$ cat src/rtl/pos_cell_ctrl_pkg.sv
// Shared definitions for the particle-position cell RAM controller:
// read latency of the RAM and the controller state encoding.
package pos_cell_ctrl_pkg;

    // Cycles from ram_rden/ram_address registered to data on ram_q.
    localparam int unsigned RD_LAT = 2;

    typedef enum logic [2:0] {
        StIdle,
        StNumWait,
        StStream,
        StDrain,
        StDone
    } pos_state_e;

    // Largest particle count a cell of the given depth can legally hold
    // (address 0 is taken by the count word itself).
    function automatic int unsigned max_count(input int unsigned depth);
        return depth - 1;
    endfunction

endpackage

$ cat src/rtl/pos_rd_lat_pipe.sv
// Valid + particle-id delay line that tracks reads in flight through the
// cell RAM so each returning word can be tagged with its address.
module pos_rd_lat_pipe #(
    parameter int unsigned PID_WIDTH = 8,
    parameter int unsigned DEPTH     = 2
) (
    input  logic                 i_clk,
    input  logic                 i_rst_n,
    input  logic                 i_clr,
    input  logic                 i_valid,
    input  logic [PID_WIDTH-1:0] i_pid,
    output logic                 o_valid,
    output logic [PID_WIDTH-1:0] o_pid,
    output logic                 o_inflight
);

    logic [DEPTH-1:0]     r_valid;
    logic [PID_WIDTH-1:0] r_pid [DEPTH];

    // Shift valid/pid one stage per cycle; clear drops anything in flight.
    always_ff @(posedge i_clk or negedge i_rst_n) begin
        if (!i_rst_n) begin
            r_valid <= '0;
            for (int i = 0; i < int'(DEPTH); i++) begin
                r_pid[i] <= '0;
            end
        end else if (i_clr) begin
            r_valid <= '0;
            for (int i = 0; i < int'(DEPTH); i++) begin
                r_pid[i] <= '0;
            end
        end else begin
            r_valid  <= {r_valid[DEPTH-2:0], i_valid};
            // Keep pid at zero on empty slots so rd_pid reads 0 when idle.
            r_pid[0] <= i_valid ? i_pid : '0;
            for (int i = 1; i < int'(DEPTH); i++) begin
                r_pid[i] <= r_pid[i-1];
            end
        end
    end

    // Output stage plus a flag for reads not yet at the output stage.
    always_comb begin
        o_valid    = r_valid[DEPTH-1];
        o_pid      = r_pid[DEPTH-1];
        o_inflight = |r_valid[DEPTH-2:0];
    end

endmodule

$ cat src/rtl/pos_cell_ctrl.sv
// Sequencing/arbitration controller for one single-port particle-position
// cell RAM. Streams every particle of the cell on request and lets the
// motion-update writer use the port whenever no stream is active.
module pos_cell_ctrl
    import pos_cell_ctrl_pkg::*;
#(
    parameter int unsigned DATA_WIDTH   = 96,
    parameter int unsigned ADDR_WIDTH   = 8,
    parameter int unsigned PARTICLE_NUM = 220
) (
    input  logic                  i_clk,
    input  logic                  i_rst_n,
    // stream request / consumer side
    input  logic                  i_rd_start,
    input  logic                  i_rd_ready,
    output logic                  o_rd_busy,
    output logic                  o_rd_valid,
    output logic [DATA_WIDTH-1:0] o_rd_data,
    output logic [ADDR_WIDTH-1:0] o_rd_pid,
    output logic                  o_rd_done,
    output logic [ADDR_WIDTH-1:0] o_particle_num,
    output logic                  o_count_err,
    // motion-update writer
    input  logic                  i_wr_req,
    input  logic [ADDR_WIDTH-1:0] i_wr_addr,
    input  logic [DATA_WIDTH-1:0] i_wr_data,
    output logic                  o_wr_grant,
    // RAM port
    output logic [ADDR_WIDTH-1:0] o_ram_address,
    output logic [DATA_WIDTH-1:0] o_ram_data,
    output logic                  o_ram_rden,
    output logic                  o_ram_wren,
    input  logic [DATA_WIDTH-1:0] i_ram_q
);

    localparam logic [ADDR_WIDTH-1:0] MAX_NUM   = ADDR_WIDTH'(max_count(PARTICLE_NUM));
    localparam logic [1:0]            WAIT_LAST = 2'(RD_LAT);
    localparam logic [ADDR_WIDTH-1:0] FIRST_PID = ADDR_WIDTH'(1);

    pos_state_e            r_state;
    logic [1:0]            r_wait_cnt;
    logic [ADDR_WIDTH-1:0] r_addr;       // next particle address to issue
    logic [ADDR_WIDTH-1:0] r_num;
    logic                  r_count_err;
    logic [ADDR_WIDTH-1:0] r_ram_address;
    logic [DATA_WIDTH-1:0] r_ram_data;
    logic                  r_ram_rden;
    logic                  r_ram_wren;
    logic                  r_issue_rd;   // current ram_rden is a particle read
    logic                  r_rd_done;

    logic [ADDR_WIDTH-1:0] w_count_raw;
    logic [ADDR_WIDTH-1:0] w_count;
    logic                  w_count_ovf;
    logic                  w_count_ready;
    logic                  w_issue;
    logic [ADDR_WIDTH-1:0] w_issue_addr;
    logic                  w_issue_last;
    logic                  w_pipe_valid;
    logic [ADDR_WIDTH-1:0] w_pipe_pid;
    logic                  w_pipe_inflight;
    logic                  w_pipe_clr;

    // Count word decode and clamping to the legal cell depth.
    always_comb begin
        w_count_raw   = i_ram_q[ADDR_WIDTH-1:0];
        w_count_ovf   = (w_count_raw > MAX_NUM);
        w_count       = w_count_ovf ? MAX_NUM : w_count_raw;
        w_count_ready = (r_state == StNumWait) && (r_wait_cnt == WAIT_LAST);
    end

    // Decide whether a particle read goes out on the next edge. The first
    // address is issued straight out of NUM_WAIT so no cycle is lost.
    always_comb begin
        w_issue      = 1'b0;
        w_issue_addr = r_addr;
        w_issue_last = 1'b0;
        if (r_state == StStream) begin
            w_issue      = i_rd_ready;
            w_issue_addr = r_addr;
            w_issue_last = (r_addr == r_num);
        end else if (w_count_ready) begin
            w_issue      = i_rd_ready && (w_count != '0);
            w_issue_addr = FIRST_PID;
            w_issue_last = (w_count == FIRST_PID);
        end
    end

    // Main FSM with registered RAM-port and status outputs.
    always_ff @(posedge i_clk or negedge i_rst_n) begin
        if (!i_rst_n) begin
            r_state       <= StIdle;
            r_wait_cnt    <= '0;
            r_addr        <= '0;
            r_num         <= '0;
            r_count_err   <= 1'b0;
            r_ram_address <= '0;
            r_ram_data    <= '0;
            r_ram_rden    <= 1'b0;
            r_ram_wren    <= 1'b0;
            r_issue_rd    <= 1'b0;
            r_rd_done     <= 1'b0;
        end else begin
            r_ram_rden <= 1'b0;
            r_ram_wren <= 1'b0;
            r_issue_rd <= 1'b0;
            r_rd_done  <= 1'b0;

            case (r_state)
                StIdle: begin
                    if (i_rd_start) begin
                        r_state       <= StNumWait;
                        r_wait_cnt    <= '0;
                        r_ram_address <= '0;
                        r_ram_rden    <= 1'b1;
                    end else if (i_wr_req) begin
                        r_ram_address <= i_wr_addr;
                        r_ram_data    <= i_wr_data;
                        r_ram_wren    <= 1'b1;
                    end
                end
                StNumWait: begin
                    if (w_count_ready) begin
                        r_num       <= w_count;
                        r_count_err <= r_count_err | w_count_ovf;
                        r_addr      <= FIRST_PID;
                        // Empty cell still passes through DRAIN so rd_done
                        // keeps the same one-cycle settle as a real stream.
                        if (w_count == '0 || (w_issue && w_issue_last)) begin
                            r_state <= StDrain;
                        end else begin
                            r_state <= StStream;
                        end
                    end else begin
                        r_wait_cnt <= r_wait_cnt + 1'b1;
                    end
                end
                StStream: begin
                    if (w_issue && w_issue_last) begin
                        r_state <= StDrain;
                    end
                end
                StDrain: begin
                    // Output-stage word is delivered this cycle; only wait on
                    // reads that have not reached it yet.
                    if (!r_issue_rd && !w_pipe_inflight) begin
                        r_state   <= StDone;
                        r_rd_done <= 1'b1;
                    end
                end
                StDone: begin
                    r_state <= StIdle;
                end
                default: begin
                    r_state <= StIdle;
                end
            endcase

            // Particle read issue; the counter saturates at N.
            if (w_issue) begin
                r_ram_address <= w_issue_addr;
                r_ram_rden    <= 1'b1;
                r_issue_rd    <= 1'b1;
                if (!w_issue_last) begin
                    r_addr <= w_issue_addr + 1'b1;
                end
            end
        end
    end

    assign w_pipe_clr = (r_state == StIdle);

    pos_rd_lat_pipe #(
        .PID_WIDTH (ADDR_WIDTH),
        .DEPTH     (RD_LAT)
    ) u_rd_lat_pipe (
        .i_clk      (i_clk),
        .i_rst_n    (i_rst_n),
        .i_clr      (w_pipe_clr),
        .i_valid    (r_issue_rd),
        .i_pid      (r_ram_address),
        .o_valid    (w_pipe_valid),
        .o_pid      (w_pipe_pid),
        .o_inflight (w_pipe_inflight)
    );

    // Output mapping; rd_data is masked so it reads 0 whenever not valid.
    always_comb begin
        o_rd_busy      = (r_state != StIdle);
        o_rd_valid     = w_pipe_valid;
        o_rd_pid       = w_pipe_pid;
        o_rd_data      = w_pipe_valid ? i_ram_q : '0;
        o_rd_done      = r_rd_done;
        o_particle_num = r_num;
        o_count_err    = r_count_err;
        // Reads win over writes; no grant while held in reset.
        o_wr_grant     = i_rst_n && (r_state == StIdle) && !i_rd_start;
        o_ram_address  = r_ram_address;
        o_ram_data     = r_ram_data;
        o_ram_rden     = r_ram_rden;
        o_ram_wren     = r_ram_wren;
    end

endmodule

$ cat config.mk
export PLATFORM = asap7
export DESIGN_NAME = pos_cell_ctrl
export DESIGN_NICKNAME = d
export VERILOG_FILES = /design/src/rtl/pos_cell_ctrl_pkg.sv /design/src/rtl/pos_rd_lat_pipe.sv /design/src/rtl/pos_cell_ctrl.sv
export SDC_FILE = /design/constraint.sdc
export NUM_CORES = 1
export LEC_CHECK = 0
export BUFFER_PORTS_ARGS = -buffer_cell BUFx4_ASAP7_75t_R
export CORE_ASPECT_RATIO = 1.5
export CORE_MARGIN = 2
export CORE_UTILIZATION = 43
export CORNER = TC
export DETAILED_ROUTE_END_ITERATION = 10
export HOLD_SLACK_MARGIN = 8.0
export PLACE_DENSITY = 0.81
export SLEW_MARGIN = 20
export SYNTH_ARGS = -nofsm -noshare
export SYNTH_HDL_FRONTEND = slang
export SYNTH_HIERARCHICAL = 1
export SYNTH_MINIMUM_KEEP_SIZE = 0
export SYNTH_SLANG_ARGS = --single-unit
$ cat constraint.sdc
# times in ps, capacitances in fF
create_clock -name i_clk -period 306 [get_ports i_clk]
set_input_delay 15.3 -clock i_clk [delete_from_list [all_inputs] [get_ports i_clk]]
set_output_delay 15.3 -clock i_clk [all_outputs]
set_load 0.5 [all_outputs]
==> flow_metrics.py, run 1 <==
metrics = {
    "outcome": {
        "status": "finished with violations",
        "violations": "negative setup slack",
    },
    "final_layout": {
        "nets": 1912,
        "antenna_cells": 0,
        "drive_above_1_share_pct": 63.3,
        "instances_no_fill": 1861,
        "final_cell_mix": "428 x BUFx4, 328 x BUFx2, 194 x AND2x2",
        "design_area_um2": 194,
        "mostFrequentLayoutCell": "BUFx4",
        "syn_to_final_growth_pct": 78.9,
    },
    "place": {
        "post_dp_cell_area_um2": 162,
        "port_buffers": 427,
        "place_inst": 1487,
        "pre_cts_ws_ps": -10.1,
        "hpwl_um": 3160,
        "gp_congestion": 0.581,
    },
    "synthesis": {
        "yosysUniqueCellTypes": 36,
        "yosysWarnings": 33,
        "syn_avg_cell_area_um2": 0.137,
        "ys_seq_elements": 148,
        "netlist_area_um2": 108,
        "synthCells": 788,
        "yosysSeqAreaShare_pct": 51.9,
    },
    "floorplanning": {
        "core-area_um2": 246,
        "row_count": 71,
        "fp.dieH_um": 23.4,
        "ios": 428,
        "die_w_um": 17.0,
        "die-area_um2": 397,
        "start_util_pct": 43.9,
    },
    "setup_path": {
        "arrival_ps": 417,
        "worstReg2RegEnd": "o_ram_data[31]",
        "start_kind": "register",
        "end_kind": "register",
        "r2r_start": "r_state[1]",
        "rrSetupSlack_ps": -32,
        "critical_path.max_fanout": 96,
        "worstSetupPathType": "reg2reg",
        "crit_required_ps": 385,
        "reg2reg_depth": 7,
    },
    "routing": {
        "vias_per_cell": 6.28,
        "wire_per_inst_um": 2.66,
        "remaining_drc_errors": 0,
        "routed_wl_um": 4950,
        "firstDrtPassIters": 6,
        "vias": 11700,
        "first_iter_violations": 316,
        "ant_nets": 0,
    },
    "clock_tree": {
        "clockRootBuffer": "BUFx4",
        "clk_path_buf_depth": 2,
        "insertion_delay_ps": 86,
        "clk_pin_slew_ps": 16,
        "cts_buffers": 17,
        "clkSinkCount": 148,
        "cts_tree": "built",
        "htree_levels": 4,
    },
    "sta": {
        "setup_viol": 87,
        "max_slew_margin_pct": 42.8,
        "min_period_over_period_pct": 110,
        "fin_crit_ps": 338,
        "slew_violations": 0,
        "finalClockSkew_ps": 5.47,
        "fmax_mhz": 2960,
        "setup_ws_ps": -31.9,
        "final_hold_viol_count": 0,
        "worst_pin_slew_ps": 183,
        "rsz0062_at_grt": "true",
    },
    "power": {
        "p_leak_nw": 182,
        "power_density_nw_per_um2": 16200,
        "peakVddDrop_mv": 5.56,
    },
    "flow_run": {
        "drv_cap": 0,
    },
    "grt": {
        "track_usage_pct": 13.9,
        "overflow": 0,
        "grt_pass1_wl_um": 6740,
        "grt_max_degree": 97,
        "grt_pass1_vias": 10800,
    },
    "worst_hold_path": {
        "hp-start": "i_ram_q[6]",
        "worstHoldPathType": "in2reg",
        "min_path_cells": 6,
        "min_to": "o_particle_num[5]",
    },
}
synth_stat cells (all sizes together):
cell type	instances	area share, %
AND2	194	16
DFFASRHQN	148	52
INV	147	6.1
AO21	114	9.2
BUF	53	4.1
NOR2	20	1.6
OR3	19	1.5
AND3	18	1.8
XNOR2	12	1.8
NAND2	10	0.81
OA21	10	0.94
OA211	9	0.97
OR2	8	0.65
AND5	5	0.54
AOI21	4	0.43
AND4	3	0.28
AO221	2	0.27
OAI22	2	0.27
OR5	2	0.22
TIEHI	2	0.081
AO22	1	0.12
AO32	1	0.11
NOR3	1	0.15
OA31	1	0.20
OAI21	1	0.11
OR4	1	0.094
report_power, final:
part | internal (W) | total, W | switching [W]
clock network | 0.000321 | 0.000562 | 0.000241
registers | 0.000860 | 0.000973 | 0.000113
logic | 0.000928 | 0.00160 | 0.000668
total | 0.00211 | 0.00313 | 0.00102
metrics by stage:
| step | power [W] | hold WS, ps | util [%] | TNS, ps |
|---|---|---|---|---|
| after floorplan | 0.00173 | -5.86 | - | -132 |
| after global placement | 0.00236 | 29.9 | 65.7 | -62.9 |
| after detailed placement | 0.00237 | 29.9 | 65.7 | -287 |
| after CTS | 0.00301 | 7.50 | 77.2 | -52.0 |
| after global routing | 0.00322 | 7.64 | 78.6 | -1644 |
| final | 0.00313 | 11.8 | 78.6 | -1354 |
state kept, by name (all words and copies together) (netlist names):
| name | count |
|---|---|
| u_rd_lat_pipe/r_valid | 2 |
| r_wait_cnt | 2 |
| o_rd_done | 1 |
| r_addr | 8 |
| o_ram_wren | 1 |
| o_ram_data | 96 |
| o_particle_num | 8 |
| u_rd_lat_pipe/r_pid | 8 |
| o_count_err | 1 |
| r_state | 3 |
| u_rd_lat_pipe/o_pid | 8 |
| r_issue_rd | 1 |
| o_ram_rden | 1 |
| o_ram_address | 8 |
worst max-delay path, stage by stage (launching register included):
cell and delay (ps):
DFFASRHQNx1 60, BUFx3 21, BUFx3 18, AND3x1 34
INVx2 11, OR3x2 46, BUFx16f 31, OA21x2 57
routing by layer:
layer	wire length (µm)	share of wire (%)	vias up	track usage [%]
M1	-	-	4092	-
M2	1340	27	6131	23.8
M3	2440	49	1196	29.5
M4	794	16	266	8.49
M5	372	7.5	0	6.35
M6	0	0	0	0
M7	0	0	-	0
worst max path at each step:
stage / start / to / slack (ps) / cells after the start
6_report: r_state[1] / o_ram_data[31] / -32 / 7
5_1_grt: r_state[1] / o_ram_data[67] / -28 / 7
4_1_cts: r_state[1] / r_addr[5] / -12 / 8
3_5_place_dp: r_state[1] / r_addr[7] / -10 / 6
3_3_place_gp: r_state[1] / o_ram_data[0] / -5 / 8
2_1_floorplan: r_wait_cnt[0] / r_addr[7] / -33 / 8
timing repair:
| action | in CTS | in global routing |
|---|---|---|
| endpoints found under the setup margin | 156 | 130 |
| pin swaps | 11 | 6 |
| hold buffers | 305 | 22 |
| setup buffers | 2 | 13 |
| gates resized for setup | 8 | 13 |
| endpoints found under the hold margin | 267 | 22 |
| cloned | 0 | 1 |
logic make-up after synthesis:
group	Yosys count	synth area share, %
AO/OA/AOI/OAI	145	12.6
XOR/XNOR	12	1.79
buffers and inverters	200	10.2
AND/OR/NAND/NOR	281	23.4
flip-flops	148	51.9
other	2	0.0809
cell type report:
cell class / count / area [µm²]
timing repair buffer: 806 / 73.4
clock buffer: 24 / 4.61
tie: 148 / 6.47
inverter: 147 / 6.72
sequential: 148 / 56.1
clock inverter: 7 / 1.11
multi-input combinational: 438 / 41.0
tap: 142 / 4.14
fill: 976 / 52.8
timing repair inverter: 1 / 0.0437
(Power assumes the default switching activity.)
==> inputs of run 2 (changes only) <==
--- a/config.mk
+++ b/config.mk
@@ -10,6 +10,7 @@
 export CORE_MARGIN = 2
 export CORE_UTILIZATION = 43
 export CORNER = TC
+export CTS_BUF_LIST = BUFx16f_ASAP7_75t_R
 export DETAILED_ROUTE_END_ITERATION = 10
 export HOLD_SLACK_MARGIN = 8.0
 export PLACE_DENSITY = 0.81
==> flow_metrics.py, run 2 (synthesis gave the netlist of run 1 again) <==
metrics = {
    "power": {
        "seq_power_share_pct": 30.5,
        "p_sw_share_pct": 31.4,
        "power.total_w": 0.00316,
        "clockPowerShare_pct": 20.9,
        "power.net_switching_w": 0.000990,
        "p_int_w": 0.00217,
        "peakVddDrop_mv": 6.90,
        "p_leak_nw": 177,
        "p_comb_share_pct": 48.6,
        "power_density_nw_per_um2": 17300,
    },
    "final_layout": {
        "mostFrequentLayoutCell": "BUFx4",
        "instances_no_fill": 1657,
        "drive_above_1_share_pct": 58.5,
        "nFillCells": 1068,
        "antenna_cells": 0,
        "regArea_um2": 56.1,
        "final_cell_mix": "427 x BUFx4, 169 x AND2x2, 148 x DFFASRHQNx1, 148 x TIEHIx1, 139 x INVx1",
        "multi_input_area_um2": 42.6,
        "nets": 1708,
        "largest_reg_flops": 96,
        "syn_to_final_growth_pct": 68.8,
        "design_area_um2": 183,
    },
    "sta": {
        "max_slew_margin_pct": 66.5,
        "slew_violations": 0,
        "setup_ws_ps": -10.3,
        "finalClockSkew_ps": 5.66,
        "setup_viol": 62,
        "final_hold_viol_count": 0,
        "finalSetupTns_ps": -319,
        "worst_pin_slew_ps": 107,
        "fmax_mhz": 3160,
        "min_period_over_period_pct": 103,
        "rsz0062_at_grt": "true",
        "fin_crit_ps": 316,
    },
    "place": {
        "hpwl_um": 3160,
        "gp_congestion": 0.581,
        "port_buffers": 427,
        "post_dp_cell_area_um2": 162,
        "place_inst": 1487,
        "pre_cts_ws_ps": -10.1,
    },
    "grt": {
        "busiest_layer": "M3",
        "track_usage_pct": 11.8,
        "grt_max_degree": 97,
        "grt.m2_usage_pct": 21.2,
        "overflow": 0,
        "m4_usage_pct": 8.77,
        "grt_pass1_vias": 9182,
        "m3_usage_pct": 24.0,
        "grt_pass1_wl_um": 5780,
    },
    "worst_hold_path": {
        "worstHoldPathType": "in2reg",
        "min_path_cells": 4,
        "min_to": "o_ram_data[82]",
        "hp-start": "i_wr_data[82]",
    },
    "setup_path": {
        "worstSetupPathType": "reg2reg",
        "worstReg2RegEnd": "o_ram_data[10]",
        "worst-path-buf-inv": 5,
        "reg2reg_depth": 9,
        "end_kind": "register",
        "rrSetupSlack_ps": -10,
        "r2r_start": "r_state[1]",
        "start_kind": "register",
        "crit_path_max_incr_delay_ps": 72,
        "crit_cells": 9,
        "critical_path.max_fanout": 8,
        "worstPathCellList": "BUFx3, AND3x4, INVx3, OR3x2, INVx5, BUFx6f, BUFx12f, AND2x4, AO21x1",
        "cp_slowest_cell": "DFFASRHQNx1",
        "crit_required_ps": 344,
        "path_delay_family": "buffers and inverters",
        "arrival_ps": 354,
    },
    "clock_tree": {
        "clk_pin_slew_ps": 14,
        "clockRootBuffer": "BUFx16f",
        "htree_levels": 4,
        "cts_buffers": 17,
        "cts_tree": "built",
        "insertion_delay_ps": 60,
        "clk_path_buf_depth": 2,
        "clkSinkCount": 148,
    },
    "outcome": {
        "violations": "negative setup slack",
        "status": "finished with violations",
    },
    "floorplanning": {
        "die-area_um2": 397,
        "die_w_um": 17.0,
        "core-area_um2": 246,
        "row_count": 71,
        "start_util_pct": 43.9,
        "ios": 428,
        "fp.dieH_um": 23.4,
    },
    "routing": {
        "ant_nets": 0,
        "vias": 10100,
        "firstDrtPassIters": 4,
        "first_iter_violations": 189,
        "wire_per_inst_um": 2.53,
        "routed_wl_um": 4200,
        "vias_per_cell": 6.10,
        "remaining_drc_errors": 0,
    },
    "flow_run": {
        "drv_cap": 0,
    },
}
[run 2: cell types whose count changed in the layout (fill, tap and decap cells not counted), moves of 3 or more]
cell     previous run  this run
AND2x2            194       169
BUFx10             20         0
BUFx6f              8        15
AND2x4              0        25
BUFx12f             4         7
BUFx16f             1        18
BUFx3              38        32
BUFx2             328       118
INVx2               3        11
[run 2: timing repair]
item	4_1_cts	5_1_grt
endpoints found under the setup margin	103	106
setup buffers	2	11
resized for setup	4	62
cloned	0	8
endpoints found under the hold margin	133	0
hold buffers	118	0
pin swaps	9	33
[run 2: metal layers]
metal  vias up  wire, µm
M7           -         0
M6           0         0
M5           2       250
M4         185       760
M3         909      2000
M2        5324      1190
M1        3684         -
[run 2: worst max-delay path by stage]
| stage | from | to | slack [ps] |
|---|---|---|---|
| after detailed placement | r_state[1] | r_addr[7] | -10 |
| after global placement | r_state[1] | o_ram_data[0] | -5 |
| final | r_state[1] | o_ram_data[10] | -10 |
| after global routing | r_state[1] | r_addr[7] | -16 |
| after floorplan | r_wait_cnt[0] | r_addr[7] | -33 |
| after CTS | r_state[1] | r_addr[5] | -7 |
[run 2: area by class of cell]
cell class	count	share of cell area, %
repair buffers	602	32.6
flip-flops and latches	148	30.7
multi-input cells	438	23.3
inverters	147	3.70
tie cells	148	3.54
clock buffers	17	2.99
well taps	142	2.27
clock inverters	14	0.822
repair inverters	1	0.0319
[run 2: worst register-to-register path: cells and delay by family, from the launching register on]
| family | cells | stage delay (ps) |
|---|---|---|
| buffers and inverters | 5 | 104 |
| AO/OA/AOI/OAI | 1 | 16 |
| AND/OR/NAND/NOR | 3 | 102 |
| flip-flops | 1 | 72 |
[run 2: power groups by stage]
stage	clock network, W	registers [W]	logic (W)
2_1_floorplan	0	0.000958	0.000770
3_3_place_gp	0	0.000965	0.00139
3_5_place_dp	0	0.000969	0.00140
4_1_cts	0.000664	0.000960	0.00145
5_1_grt	0.000683	0.000975	0.00161
6_report	0.000659	0.000963	0.00154
[run 2: metrics by stage]
stage          hold slack, ps  utilization, %
2_1_floorplan           -5.86               -
3_3_place_gp             29.9            65.7
3_5_place_dp             29.9            65.7
4_1_cts                  11.4            72.1
5_1_grt                  13.2            74.1
6_report                 14.9            74.1
